[config.mk]
export PLATFORM = asap7
export DESIGN_NAME = rbg_bus_arbiter
export DESIGN_NICKNAME = d
export VERILOG_FILES = /design/src/rtl/rbg_pkg.sv /design/src/rtl/rbg_bus_arbiter_rr_pick.sv /design/src/rtl/rbg_bus_arbiter.sv
export SDC_FILE = /design/constraint.sdc
export NUM_CORES = 1
export LEC_CHECK = 0
export BUFFER_PORTS_ARGS = -buffer_cell BUFx2_ASAP7_75t_R
export CAP_MARGIN = 20
export CORE_AREA = 1.5 1.5 8.9 6.2
export CORNER = BC
export CTS_CLUSTER_SIZE = 28
export DETAILED_ROUTE_END_ITERATION = 10
export DIE_AREA = 0 0 10.4 7.7
export GPL_TIMING_DRIVEN = 0
export PLACE_DENSITY_LB_ADDON = 0.12
export REMOVE_ABC_BUFFERS = 1
export SLEW_MARGIN = 20
export SYNTH_ARGS = -nofsm -noshare
export SYNTH_HDL_FRONTEND = slang
export SYNTH_SLANG_ARGS = --single-unit
[constraint.sdc]
# times in ps, capacitances in fF
create_clock -name clk -period 185 [get_ports clk]
set_input_delay 18.5 -clock clk [delete_from_list [all_inputs] [get_ports clk]]
set_output_delay 18.5 -clock clk [all_outputs]
set_load 2 [all_outputs]
[src/rtl/rbg_pkg.sv]
// Shared types and helpers for the rbg arbiter family: FSM state encoding,
// default parameter values and the wrap-around round-robin search.
package rbg_pkg;

  typedef enum logic [2:0] {
    IDLE    = 3'd0,
    REQ     = 3'd1,
    BUSY_HI = 3'd2,
    BUSY_LO = 3'd3,
    WAIT    = 3'd4,
    GNT     = 3'd5
  } rbg_state_e;

  localparam int unsigned N_REQ_DEF       = 4;
  localparam int unsigned BUSY_PULSES_DEF = 3;
  localparam int unsigned DLY_W_DEF       = 4;
  localparam int unsigned RR_MAX          = 16;

  // Returns {valid, idx}: first set bit of vec at or after ptr, wrapping modulo n.
  function automatic logic [4:0] next_rr(input logic [3:0] ptr, input logic [15:0] vec,
                                         input int unsigned n);
    logic [4:0]  res;
    int unsigned j;
    res = 5'd0;
    for (int unsigned i = 0; i < RR_MAX; i++) begin
      j = (32'(ptr) + i) % n;
      if ((i < n) && !res[4] && vec[j[3:0]]) begin
        res = {1'b1, j[3:0]};
      end else begin
        res = res;
      end
    end
    return res;
  endfunction

endpackage

[src/rtl/rbg_bus_arbiter_rr_pick.sv]
// Combinational round-robin selector: first requester at or after ptr.
module rbg_rr_pick
  import rbg_pkg::*;
#(
  parameter int N_REQ = N_REQ_DEF
) (
  input  logic [N_REQ-1:0]         req_vec,
  input  logic [$clog2(N_REQ)-1:0] ptr,
  output logic                     valid,
  output logic [$clog2(N_REQ)-1:0] idx
);

  localparam int ID_W = $clog2(N_REQ);

  logic [15:0] vec_s;
  logic [3:0]  ptr_s;
  logic [4:0]  res_s;

  // Widen to the search helper's fixed width and split its result.
  always_comb begin
    vec_s              = 16'd0;
    vec_s[N_REQ-1:0]   = req_vec;
    ptr_s              = 4'd0;
    ptr_s[ID_W-1:0]    = ptr;
    res_s              = next_rr(ptr_s, vec_s, N_REQ);
    valid              = res_s[4];
    idx                = ID_W'(res_s[3:0]);
  end

endmodule

[src/rtl/rbg_bus_arbiter.sv]
// Round-robin arbiter driving the shared req -> busy pulses -> optional gap -> gnt
// resource handshake on behalf of N_REQ requesters. All outputs are registered.
module rbg_bus_arbiter
  import rbg_pkg::*;
#(
  parameter int N_REQ       = N_REQ_DEF,
  parameter int BUSY_PULSES = BUSY_PULSES_DEF,
  parameter int DLY_W       = DLY_W_DEF
) (
  input  logic                     clk,
  input  logic                     rst,
  input  logic [N_REQ-1:0]         req_vec,
  input  logic [DLY_W-1:0]         gnt_delay,
  output logic                     bus_req,
  output logic                     bus_busy,
  output logic                     bus_gnt,
  output logic [N_REQ-1:0]         gnt_vec,
  output logic [$clog2(N_REQ)-1:0] owner_id,
  output logic                     active
);

  localparam int ID_W = $clog2(N_REQ);
  localparam int PC_W = $clog2(BUSY_PULSES + 1);

  rbg_state_e        state_r, state_s;
  logic [ID_W-1:0]   ptr_r;
  logic [PC_W-1:0]   pulse_cnt_r;
  logic [PC_W-1:0]   pulse_inc_s;
  logic [DLY_W-1:0]  dly_cnt_r;
  logic              pick_valid_s;
  logic [ID_W-1:0]   pick_idx_s;

  rbg_rr_pick #(.N_REQ(N_REQ)) u_pick (
    .req_vec (req_vec),
    .ptr     (ptr_r),
    .valid   (pick_valid_s),
    .idx     (pick_idx_s)
  );

  // Next-state decode for the handshake sequencer.
  always_comb begin
    state_s     = state_r;
    pulse_inc_s = pulse_cnt_r + PC_W'(1);
    case (state_r)
      IDLE: begin
        if (pick_valid_s) state_s = REQ;
        else              state_s = IDLE;
      end
      REQ:     state_s = BUSY_HI;
      BUSY_HI: begin
        if (pulse_inc_s == PC_W'(BUSY_PULSES)) begin
          if (dly_cnt_r == DLY_W'(0)) state_s = GNT;
          else                        state_s = WAIT;
        end else begin
          state_s = BUSY_LO;
        end
      end
      BUSY_LO: state_s = BUSY_HI;
      // WAIT is entered with dly_cnt >= 1 and lasts exactly that many cycles.
      WAIT: begin
        if (dly_cnt_r <= DLY_W'(1)) state_s = GNT;
        else                        state_s = WAIT;
      end
      GNT:     state_s = IDLE;
      default: state_s = IDLE;
    endcase
  end

  // State, round-robin pointer, owner and the pulse/delay counters.
  always_ff @(posedge clk) begin
    if (rst) begin
      state_r     <= IDLE;
      ptr_r       <= ID_W'(0);
      owner_id    <= ID_W'(0);
      pulse_cnt_r <= PC_W'(0);
      dly_cnt_r   <= DLY_W'(0);
    end else begin
      state_r <= state_s;
      case (state_r)
        IDLE: begin
          if (pick_valid_s) owner_id <= pick_idx_s;
        end
        REQ: begin
          dly_cnt_r   <= gnt_delay;
          pulse_cnt_r <= PC_W'(0);
        end
        BUSY_HI: pulse_cnt_r <= pulse_inc_s;
        WAIT: begin
          if (dly_cnt_r != DLY_W'(0)) dly_cnt_r <= dly_cnt_r - DLY_W'(1);
        end
        GNT: begin
          if (owner_id == ID_W'(N_REQ - 1)) ptr_r <= ID_W'(0);
          else                              ptr_r <= owner_id + ID_W'(1);
        end
        default: ;
      endcase
    end
  end

  // Outputs are registered from the next state so they line up with state_r.
  always_ff @(posedge clk) begin
    if (rst) begin
      bus_req  <= 1'b0;
      bus_busy <= 1'b0;
      bus_gnt  <= 1'b0;
      gnt_vec  <= N_REQ'(0);
      active   <= 1'b0;
    end else begin
      bus_req  <= (state_s == REQ);
      bus_busy <= (state_s == BUSY_HI);
      bus_gnt  <= (state_s == GNT);
      gnt_vec  <= (state_s == GNT) ? (N_REQ'(1) << owner_id) : N_REQ'(0);
      active   <= (state_s != IDLE);
    end
  end

endmodule

==> summary.txt, run 1 <==
Placed design
  – Placed insts: 189
  – Detailed-placement wirelength estimate: 239 um
  – Routability cong.: 0.475
  – # port buffers: 19

Setup path
  – CP Data Required Time: 222 ps
  – CP arrival: 216 ps
  – Beginning of the critical path: state_r[2]$_SDFF_PP0_
  – Critical path capture point type: register
  – Worst R2R Start: state_r[2]$_SDFF_PP0_
  – CP Max Fanout: 14
  – Startpoint types: register
  – Crit Path Category: register to register
  – Reg2reg setup slack: 5 ps

Logic synthesis
  – Adder-cell share of the synthesized area: 0%
  – #FFs+latches synth: 21
  – Avg Cell Area, Syn: 0.123 sq um
  – Sequential element share of the synthesized area: 34.3%
  – Compound-gate portion of the synthesized area: 32.6%
  – Synthesized cell area: 17.8 sq um
  – Netlist cell types: 33
  – Ys Warns: 1
  – Xor/xnor share of the synthesized area: 0.899%
  – Cells after Synth: 145
  – Most common flop cell mapped by yosys: DFFHQNx1
  – Ys async rst share: 0%
  – Largest family of logic cells by synthesized area: compound AO/OA/AOI/OAI gates
  – Simple-Gate Fraction of Synth Area: 22.1%

Timing
  – Fin. Hold Viols: 0
  – Crit share post-route: 97.0%
  – Slew margin rel.: 74.7%
  – Final setup viols: 0
  – Slew @ Worst Pin: 80.8 ps
  – Max Clk Rate: 5570 MHz
  – Slew Limit Fails: 0
  – Max Clock Skew: 2.78 ps
  – RSZ-0062 raised after global routing: false
  – Final Hold Slack: 1.54 ps
  – Crit path time final: 180 ps

Layout
  – Nets: 174
  – Fill cell count: 177
  – Antenna Cells: 0
  – Share of cells above drive strength 1: 47.9%
  – Final non-filler cell total: 195
  – Area grow syn2layout: 12.7%

Clocking
  – Worst skew pair latency: 36 ps
  – Setup bufs post-CTS: 0
  – Max Buffers Root-to-Sink: 2
  – Max H-tree Level: 1
  – Clock tree from TritonCTS: done
  – CTS sink cnt: 21
  – Root buffer cell: BUFx2
  – Worst-path clk slew: 28 ps
  – Num CTS Buffers: 3

GRT
  – First-pass GRT wire length: 546 um
  – GR Util All Layers: 5.07%
  – Vias in the first global route: 1272
  – Remaining Overflow, GRT: 0
  – Largest net degree at the start of global routing: 21

Route
  – Drt initial violations: 14
  – First-pass DRT Iterations: 2
  – M2 Routed Length: 130 um
  – DR vias/cell: 6.97
  – Avg WL per Cell: 1.62 um
  – Via count: 1360
  – Drt total wl: 316 um
  – Drt drc: 0
  – M3 routed WL: 142 um
  – DR WL M4: 25 um
  – Remaining antenna violation count after routing: 0

Outcome
  – Status: completed

Power and ir drop
  – PwrDens: 23600 mW/mm^2
  – Maximum vdd drop: 7.11 mV
  – Leakage dissipation: 12.7 nW

Floorplan
  – Row count: 16
  – IO Count: 20
  – Starting density of the core: 56.3%
  – Die height: 7.70 um
  – Die area: 80.1 sq um
  – Core Footprint: 31.7 sq um
  – Die width: 10.4 um

Worst hold path
  – Worst Min Path Start: gnt_delay[0]
  – Worst Hold Class: input port to register

Run
  – # Max-Cap Violations: 0
==> cell usage after synthesis, types with 2 or more instances <==
| library cell | count | area share, % |
|---|---|---|
| AOI21x1 | 3 | 2.0 |
| AND2x2 | 10 | 4.9 |
| AND3x1 | 4 | 2.0 |
| OA21x2 | 13 | 7.4 |
| AO221x1 | 2 | 1.6 |
| AO32x1 | 2 | 1.3 |
| BUFx2 | 3 | 1.2 |
| AND4x1 | 6 | 3.4 |
| OR2x2 | 2 | 0.98 |
| OR3x2 | 2 | 1.1 |
| OA211x2 | 15 | 9.8 |
| BUFx4f | 2 | 1.3 |
| OA31x2 | 2 | 2.5 |
| DFFHQNx1 | 21 | 34 |
| AO22x1 | 3 | 2.2 |
| OAI21x1 | 2 | 1.3 |
| OR4x1 | 2 | 1.1 |
| NAND2x1 | 7 | 3.4 |
| NOR2x1 | 4 | 2.0 |
| INVx1 | 24 | 5.9 |
| AO21x1 | 4 | 2.0 |
==> power by group <==
group	total [mW]	switching [mW]	internal, mW
clock	0.115	0.0564	0.0588
combinational	0.138	0.0635	0.0749
sequential	0.221	0.0255	0.195
==> kinds of logic after synthesis <==
kind of cell / count (synthesis)
buffers and inverters: 32
flip-flops: 21
AO/OA/AOI/OAI: 49
XOR/XNOR: 1
AND/OR/NAND/NOR: 42
==> worst paths after layout <==
| kind | endpoint | cells after the start |
|---|---|---|
| max reg2reg | dly_cnt_r[2]$_SDFFE_PP0P_ | 4 |
| max | dly_cnt_r[2]$_SDFFE_PP0P_ | 4 |
| min | dly_cnt_r[0]$_SDFFE_PP0P_ | 3 |
| min reg2reg | owner_id[0]$_SDFFE_PP0P_ | 2 |
==> cells in the final DEF, fill, tap and decap left out, types with 2 or more instances in the layout <==
cell      count
AO32x1        2
OAI21x1       2
OA31x2        2
INVx1        24
OR2x2         2
AO22x1        3
NOR2x1        4
OR3x2         2
DFFHQNx2      2
BUFx2        24
OR4x1         2
AND3x1        4
OA21x2       13
DFFHQNx1     19
AND2x2       10
AO21x1        4
AOI21x1       3
AO221x1       2
NAND2x1       7
AND4x1        6
OA211x2      15
==> state kept, by name, indices dropped and copies added (netlist names) <==
register and count:
state_r 3, bus_req 1, pulse_cnt_r 2, dly_cnt_r 4
gnt_vec 4, active 1, bus_busy 1, bus_gnt 1
ptr_r 2, owner_id 2
==> timing repair <==
item / in CTS / in global routing
resized for setup: 2 / 0
endpoints found under the setup margin: 10 / 0
hold buffers: 1 / 1
endpoints found under the hold margin: 2 / 1
==> layout make-up <==
class / instances / area, sq um / share of cell area, %
clock buffers: 4 / 0.452 / 2.25
inverters: 25 / 1.11 / 5.51
multi-input cells: 92 / 9.93 / 49.4
flip-flops and latches: 21 / 6.15 / 30.6
well taps: 32 / 0.933 / 4.64
repair buffers: 21 / 1.53 / 7.61
==> layer usage <==
| layer | part of all wire (%) | GRT usage [%] | vias to the layer above |
|---|---|---|---|
| M5 | 5.4 | 1.50 | 0 |
| M3 | 45 | 9.73 | 75 |
| M7 | 0 | 0 | - |
| M6 | 0 | 0 | 0 |
| M1 | - | - | 546 |
| M4 | 7.9 | 2.05 | 17 |
| M2 | 41 | 11.3 | 722 |
==> per-stage QoR <==
step                power, mW  worst slack [ps]  setup TNS (ps)  instance area (sq um)  util, %
floorplan               0.339              4.57               0                   17.2        -
detailed placement      0.364             -12.0           -53.8                   19.5     61.4
CTS                     0.474              6.34               0                   20.0     63.1
global route            0.488             0.254               0                   20.1     63.4
global placement        0.363             -12.5           -56.5                   19.5     61.4
finish                  0.474              5.46               0                   20.1     63.4
==> worst max-delay path: stages, from the launching register on <==
cell and delay, ps:
DFFHQNx2 63, INVx1 28, OR3x2 40, OA211x2 30, OA21x2 17
Power figures use the tool's default switching activity.
==> run 2: changes to the inputs <==
--- a/config.mk
+++ b/config.mk
@@ -12,7 +12,6 @@
 export CTS_CLUSTER_SIZE = 28
 export DETAILED_ROUTE_END_ITERATION = 10
 export DIE_AREA = 0 0 10.4 7.7
-export GPL_TIMING_DRIVEN = 0
 export PLACE_DENSITY_LB_ADDON = 0.12
 export REMOVE_ABC_BUFFERS = 1
 export SLEW_MARGIN = 20
==> run 2 against run 1 <==
  * Die area stayed put
  * Routed wire length is 0.95% lower
  * Critical path depth stayed put
  * Clock-buffer cell count stayed put
  * Non-clock buffer count is 2 higher
  * Final cell count is 1.0% higher
  * Combinational power is 9% higher
  * Sequential share of layout area is 0.47 points lower
  * Design area is 1.1% higher
  * Maximum frequency is 9.7% higher
==> summary.txt, run 2 (synthesis results as in run 1) <==
Floorplan
  – Die height: 7.70 um
  – Die width: 10.4 um
  – IO Count: 20
  – Row count: 16
  – Starting density of the core: 56.3%
  – Core Footprint: 31.7 sq um
  – Die area: 80.1 sq um

Layout
  – Nets: 176
  – Final Util: 64.1%
  – Antenna Cells: 0
  – Share of cells above drive strength 1: 47.3%
  – Commonest non-fill, non-tap cell in the layout: INVx1
  – Design area: 20.3 sq um
  – Commonest non-fill, non-tap cells in the layout: 24 x INVx1, 23 x BUFx2, 21 x DFFHQNx1
  – Area grow syn2layout: 13.9%
  – Final non-filler cell total: 197
  – Top Registers: dly_cnt_r: 4 flops, gnt_vec: 4 flops, state_r: 3 flops

GRT
  – Largest net degree at the start of global routing: 19
  – Remaining Overflow, GRT: 0
  – Vias in the first global route: 1239
  – First-pass GRT wire length: 530 um
  – GR Util All Layers: 5.03%

Clocking
  – Max H-tree Level: 1
  – Post-cts repair resize count: 0
  – Num CTS Buffers: 3
  – Clock tree from TritonCTS: done
  – CTS sink cnt: 21
  – CTS Hold Buffers Added: 1
  – Worst skew pair latency: 35 ps
  – Worst-path clk slew: 27 ps
  – Setup bufs post-CTS: 0
  – Max Buffers Root-to-Sink: 2
  – Root buffer cell: BUFx2

Timing
  – Crit path time final: 164 ps
  – Crit share post-route: 88.5%
  – Slew margin rel.: 75.1%
  – Max Clock Skew: 2.91 ps
  – RSZ-0062 raised after global routing: false
  – Max Clk Rate: 6110 MHz
  – Slew Limit Fails: 0
  – Slew @ Worst Pin: 79.6 ps
  – Fin. Hold Viols: 0
  – Total negative slack: 0 ps
  – Final worst slack: 21.3 ps
  – Final Hold Slack: 0.628 ps
  – Final setup viols: 0

Placed design
  – Area after DPL: 19.8 sq um
  – Routability cong.: 0.485
  – # port buffers: 19
  – Place WS: 20.1 ps
  – Detailed-placement wirelength estimate: 245 um
  – Placed insts: 192

Setup path
  – CP Max Fanout: 8
  – Crit Path Category: register to register
  – CP arrival: 199 ps
  – CP Data Required Time: 220 ps
  – Startpoint types: register
  – Critical path capture point type: register

Outcome
  – Status: completed

Route
  – Drt drc: 0
  – Drt initial violations: 38
  – First-pass DRT Iterations: 3
  – Drt total wl: 313 um
  – DR vias/cell: 6.86
  – Remaining antenna violation count after routing: 0
  – Avg WL per Cell: 1.59 um
  – Via count: 1351

Power and ir drop
  – Leakage dissipation: 13.1 nW
  – Maximum vdd drop: 5.27 mV
  – PwrDens: 23400 mW/mm^2
  – Total chip power: 0.477 mW

Worst hold path
  – Worst Hold Class: input port to register

Run
  – # Max-Cap Violations: 0
-- run 2: path summary, 6_finish.rpt --
| path | depth (start not counted) | from | slack (ps) | endpoint |
|---|---|---|---|---|
| max | 4 | state_r[1]$_SDFF_PP0_ | 21 | dly_cnt_r[1]$_SDFFE_PP0P_ |
| min | 3 | gnt_delay[0] | 0.6 | dly_cnt_r[0]$_SDFFE_PP0P_ |
| max reg2reg | 4 | state_r[1]$_SDFF_PP0_ | 21 | dly_cnt_r[1]$_SDFFE_PP0P_ |
| min reg2reg | 2 | state_r[2]$_SDFF_PP0_ | 56 | bus_busy$_SDFF_PP0_ |
-- run 2: layer usage --
layer  wire (um)  track usage, %  vias up
M1             -               -      550
M2           135            11.9      698
M3           134            8.86       85
M4            26            1.95       18
M5            17            1.87        0
M6             0               0        0
M7             0               0        -
-- run 2: final cells by class --
class	count	area [sq um]
Fill cell	176	11.4
Multi-Input combinational cell	92	9.93
Sequential cell	21	6.12
Timing Repair Buffer	23	1.78
Inverter	25	1.11
Tap cell	32	0.933
Clock buffer	4	0.452
-- run 2: power by group --
| group | switching, mW | total (mW) | internal [mW] |
|---|---|---|---|
| Sequential | 0.0199 | 0.214 | 0.194 |
| Clock | 0.0537 | 0.112 | 0.0586 |
| Combinational | 0.0713 | 0.150 | 0.0785 |
| Total | 0.145 | 0.477 | 0.332 |
-- run 2: critical path, cell delays in order, from the launching register on --
cell,delay (ps)
DFFHQNx1,60
INVx2,18
OR3x2,36
AO32x1,26
AO32x1,22
==> run 3: changes to the inputs <==
--- a/config.mk
+++ b/config.mk
@@ -12,9 +12,9 @@
 export CTS_CLUSTER_SIZE = 28
 export DETAILED_ROUTE_END_ITERATION = 10
 export DIE_AREA = 0 0 10.4 7.7
+export GPL_TIMING_DRIVEN = 0
 export PLACE_DENSITY_LB_ADDON = 0.12
 export REMOVE_ABC_BUFFERS = 1
-export SLEW_MARGIN = 20
 export SYNTH_ARGS = -nofsm -noshare
 export SYNTH_HDL_FRONTEND = slang
 export SYNTH_SLANG_ARGS = --single-unit
==> constraint.sdc (replaced) <==
# times in ps, capacitances in fF
create_clock -name clk -period 185 [get_ports clk]
set_input_delay 37 -clock clk [delete_from_list [all_inputs] [get_ports clk]]
set_output_delay 37 -clock clk [all_outputs]
set_load 2 [all_outputs]
==> run 3 against run 2 <==
  * Register-to-register slack worse by 16 ps
  * Power down 0.78%
  * Combinational power fell by 8%
  * First-iteration DRC count is 55% lower
  * Maximum frequency shrank 8.8%
  * Utilization down 1.1 points
  * Critical path depth stayed put
  * Global-route usage hardly changed
  * Sequential share of layout area rose by 0.70 points
  * Clock-buffer cell count unchanged
  * Setup slack got worse by 16 ps
  * Critical path type unchanged
  * Largest power group unchanged
  * Highest routed layer unchanged
==> summary.txt, run 3 (synthesis results as in run 1) <==
Timing
  – Max Clock Skew: 2.73 ps
  – Max Clk Rate: 5570 MHz
  – Crit share post-route: 97.0%
  – Slew @ Worst Pin: 80.4 ps
  – Final setup viols: 0
  – Fin. Hold Viols: 0
  – RSZ-0062 raised after global routing: false
  – Final worst slack: 5.63 ps
  – Slew Limit Fails: 0
  – Total negative slack: 0 ps
  – Slew margin rel.: 74.9%
  – Crit path time final: 179 ps

Placed design
  – # port buffers: 19
  – Area after DPL: 19.5 sq um
  – Routability cong.: 0.475
  – Place WS: -12.0 ps
  – Detailed-placement wirelength estimate: 239 um

Layout
  – Top Registers: dly_cnt_r: 4 flops, gnt_vec: 4 flops, state_r: 3 flops
  – Nets: 172
  – Design area: 20.0 sq um
  – Area grow syn2layout: 11.8%
  – Antenna Cells: 0
  – Share of cells above drive strength 1: 47.2%
  – Commonest non-fill, non-tap cell in the layout: INVx1
  – Commonest non-fill, non-tap cells in the layout: 24 x INVx1, 22 x BUFx2, 19 x DFFHQNx1
  – Final Util: 62.9%

Floorplan
  – IO Count: 20
  – Die width: 10.4 um
  – Die height: 7.70 um
  – Core Footprint: 31.7 sq um
  – Row count: 16
  – Die area: 80.1 sq um
  – Starting density of the core: 56.3%

Setup path
  – Max stage delay on crit path: 63 ps
  – Worst-path cell chain: INVx1 > OR3x2 > OA211x2 > OA21x2
  – Startpoint types: register
  – Critical path capture point type: register
  – CP Max Fanout: 14
  – CP Data Required Time: 222 ps
  – CP arrival: 216 ps
  – Crit Path Category: register to register
  – Worst path slowest cell: DFFHQNx2

Outcome
  – Status: completed

Clocking
  – Max H-tree Level: 1
  – Clock tree from TritonCTS: done
  – CTS sink cnt: 21
  – CTS Hold Buffers Added: 0
  – Root buffer cell: BUFx2
  – Worst skew pair latency: 35 ps
  – Max Buffers Root-to-Sink: 2
  – Worst-path clk slew: 28 ps
  – Post-cts repair resize count: 2
  – Setup bufs post-CTS: 0
  – Num CTS Buffers: 3

Run
  – # Max-Cap Violations: 0

GRT
  – Vias in the first global route: 1269
  – GR Util All Layers: 5.06%
  – First-pass GRT wire length: 544 um
  – Largest net degree at the start of global routing: 21
  – Remaining Overflow, GRT: 0

Power and ir drop
  – Seq pwr share: 46.6%
  – Pint: 0.328 mW
  – PwrDens: 23700 mW/mm^2
  – Leakage dissipation: 12.6 nW
  – Maximum vdd drop: 6.90 mV
  – Net Switching: 0.145 mW
  – Clk pwr share: 24.3%
  – Comb power frac: 29.1%
  – Total chip power: 0.473 mW
  – Net Sw Frac: 30.6%

Route
  – First-pass DRT Iterations: 3
  – Via count: 1343
  – Avg WL per Cell: 1.61 um
  – Drt total wl: 310 um
  – Drt drc: 0
  – Drt initial violations: 17
  – DR vias/cell: 6.96
  – Remaining antenna violation count after routing: 0

Worst hold path
  – Worst Hold Class: input port to register
==> run 3: cell count changes in the layout (fill, tap and decap cells not counted), sizes merged <==
cell,delta
BUF,-4
==> run 3: worst paths after layout <==
kind                            start                         to  slack [ps]  depth (start not counted)
max             state_r[2]$_SDFF_PP0_  dly_cnt_r[2]$_SDFFE_PP0P_           6                          4
min                               rst   owner_id[0]$_SDFFE_PP0P_          11                          2
max reg2reg     state_r[2]$_SDFF_PP0_  dly_cnt_r[2]$_SDFFE_PP0P_           6                          4
min reg2reg  owner_id[0]$_SDFFE_PP0P_   owner_id[0]$_SDFFE_PP0P_          57                          2
==> run 3: metal layers <==
metal	vias up	wire length [um]	track usage (%)
M2	705	130	11.3
M5	0	14	1.50
M1	542	-	-
M6	0	0	0
M4	17	26	2.05
M7	-	0	0
M3	79	139	9.73
==> run 3: cell type report <==
type                       count  area [sq um]
sequential                    21          6.15
tap                           32         0.933
timing repair buffer          19          1.39
multi-input combinational     92          9.93
clock buffer                   4         0.452
fill                         176          11.8
inverter                      25          1.11
==> run 3: critical path: cells and delay by family (launching register included) <==
family	cells	cell delay (ps)
DFF	1	63
AOI/OAI and AO/OA	2	47
and+or+nand+nor	1	40
buffers and inverters	1	28
==> run 3: stage by stage <==
step                hold WS (ps)  std cells
finish                      10.8        193
detailed placement          50.7        189
global route                10.3        193
floorplan                   31.7        138
global placement            50.5        189
CTS                         10.5        193
==> run 3: power groups by stage <==
stage | clock (mW) | combinational [mW] | sequential (mW)
floorplan | 0 | 0.115 | 0.223
global placement | 0 | 0.137 | 0.227
detailed placement | 0 | 0.138 | 0.227
CTS | 0.116 | 0.138 | 0.220
global route | 0.121 | 0.144 | 0.222
finish | 0.115 | 0.138 | 0.220
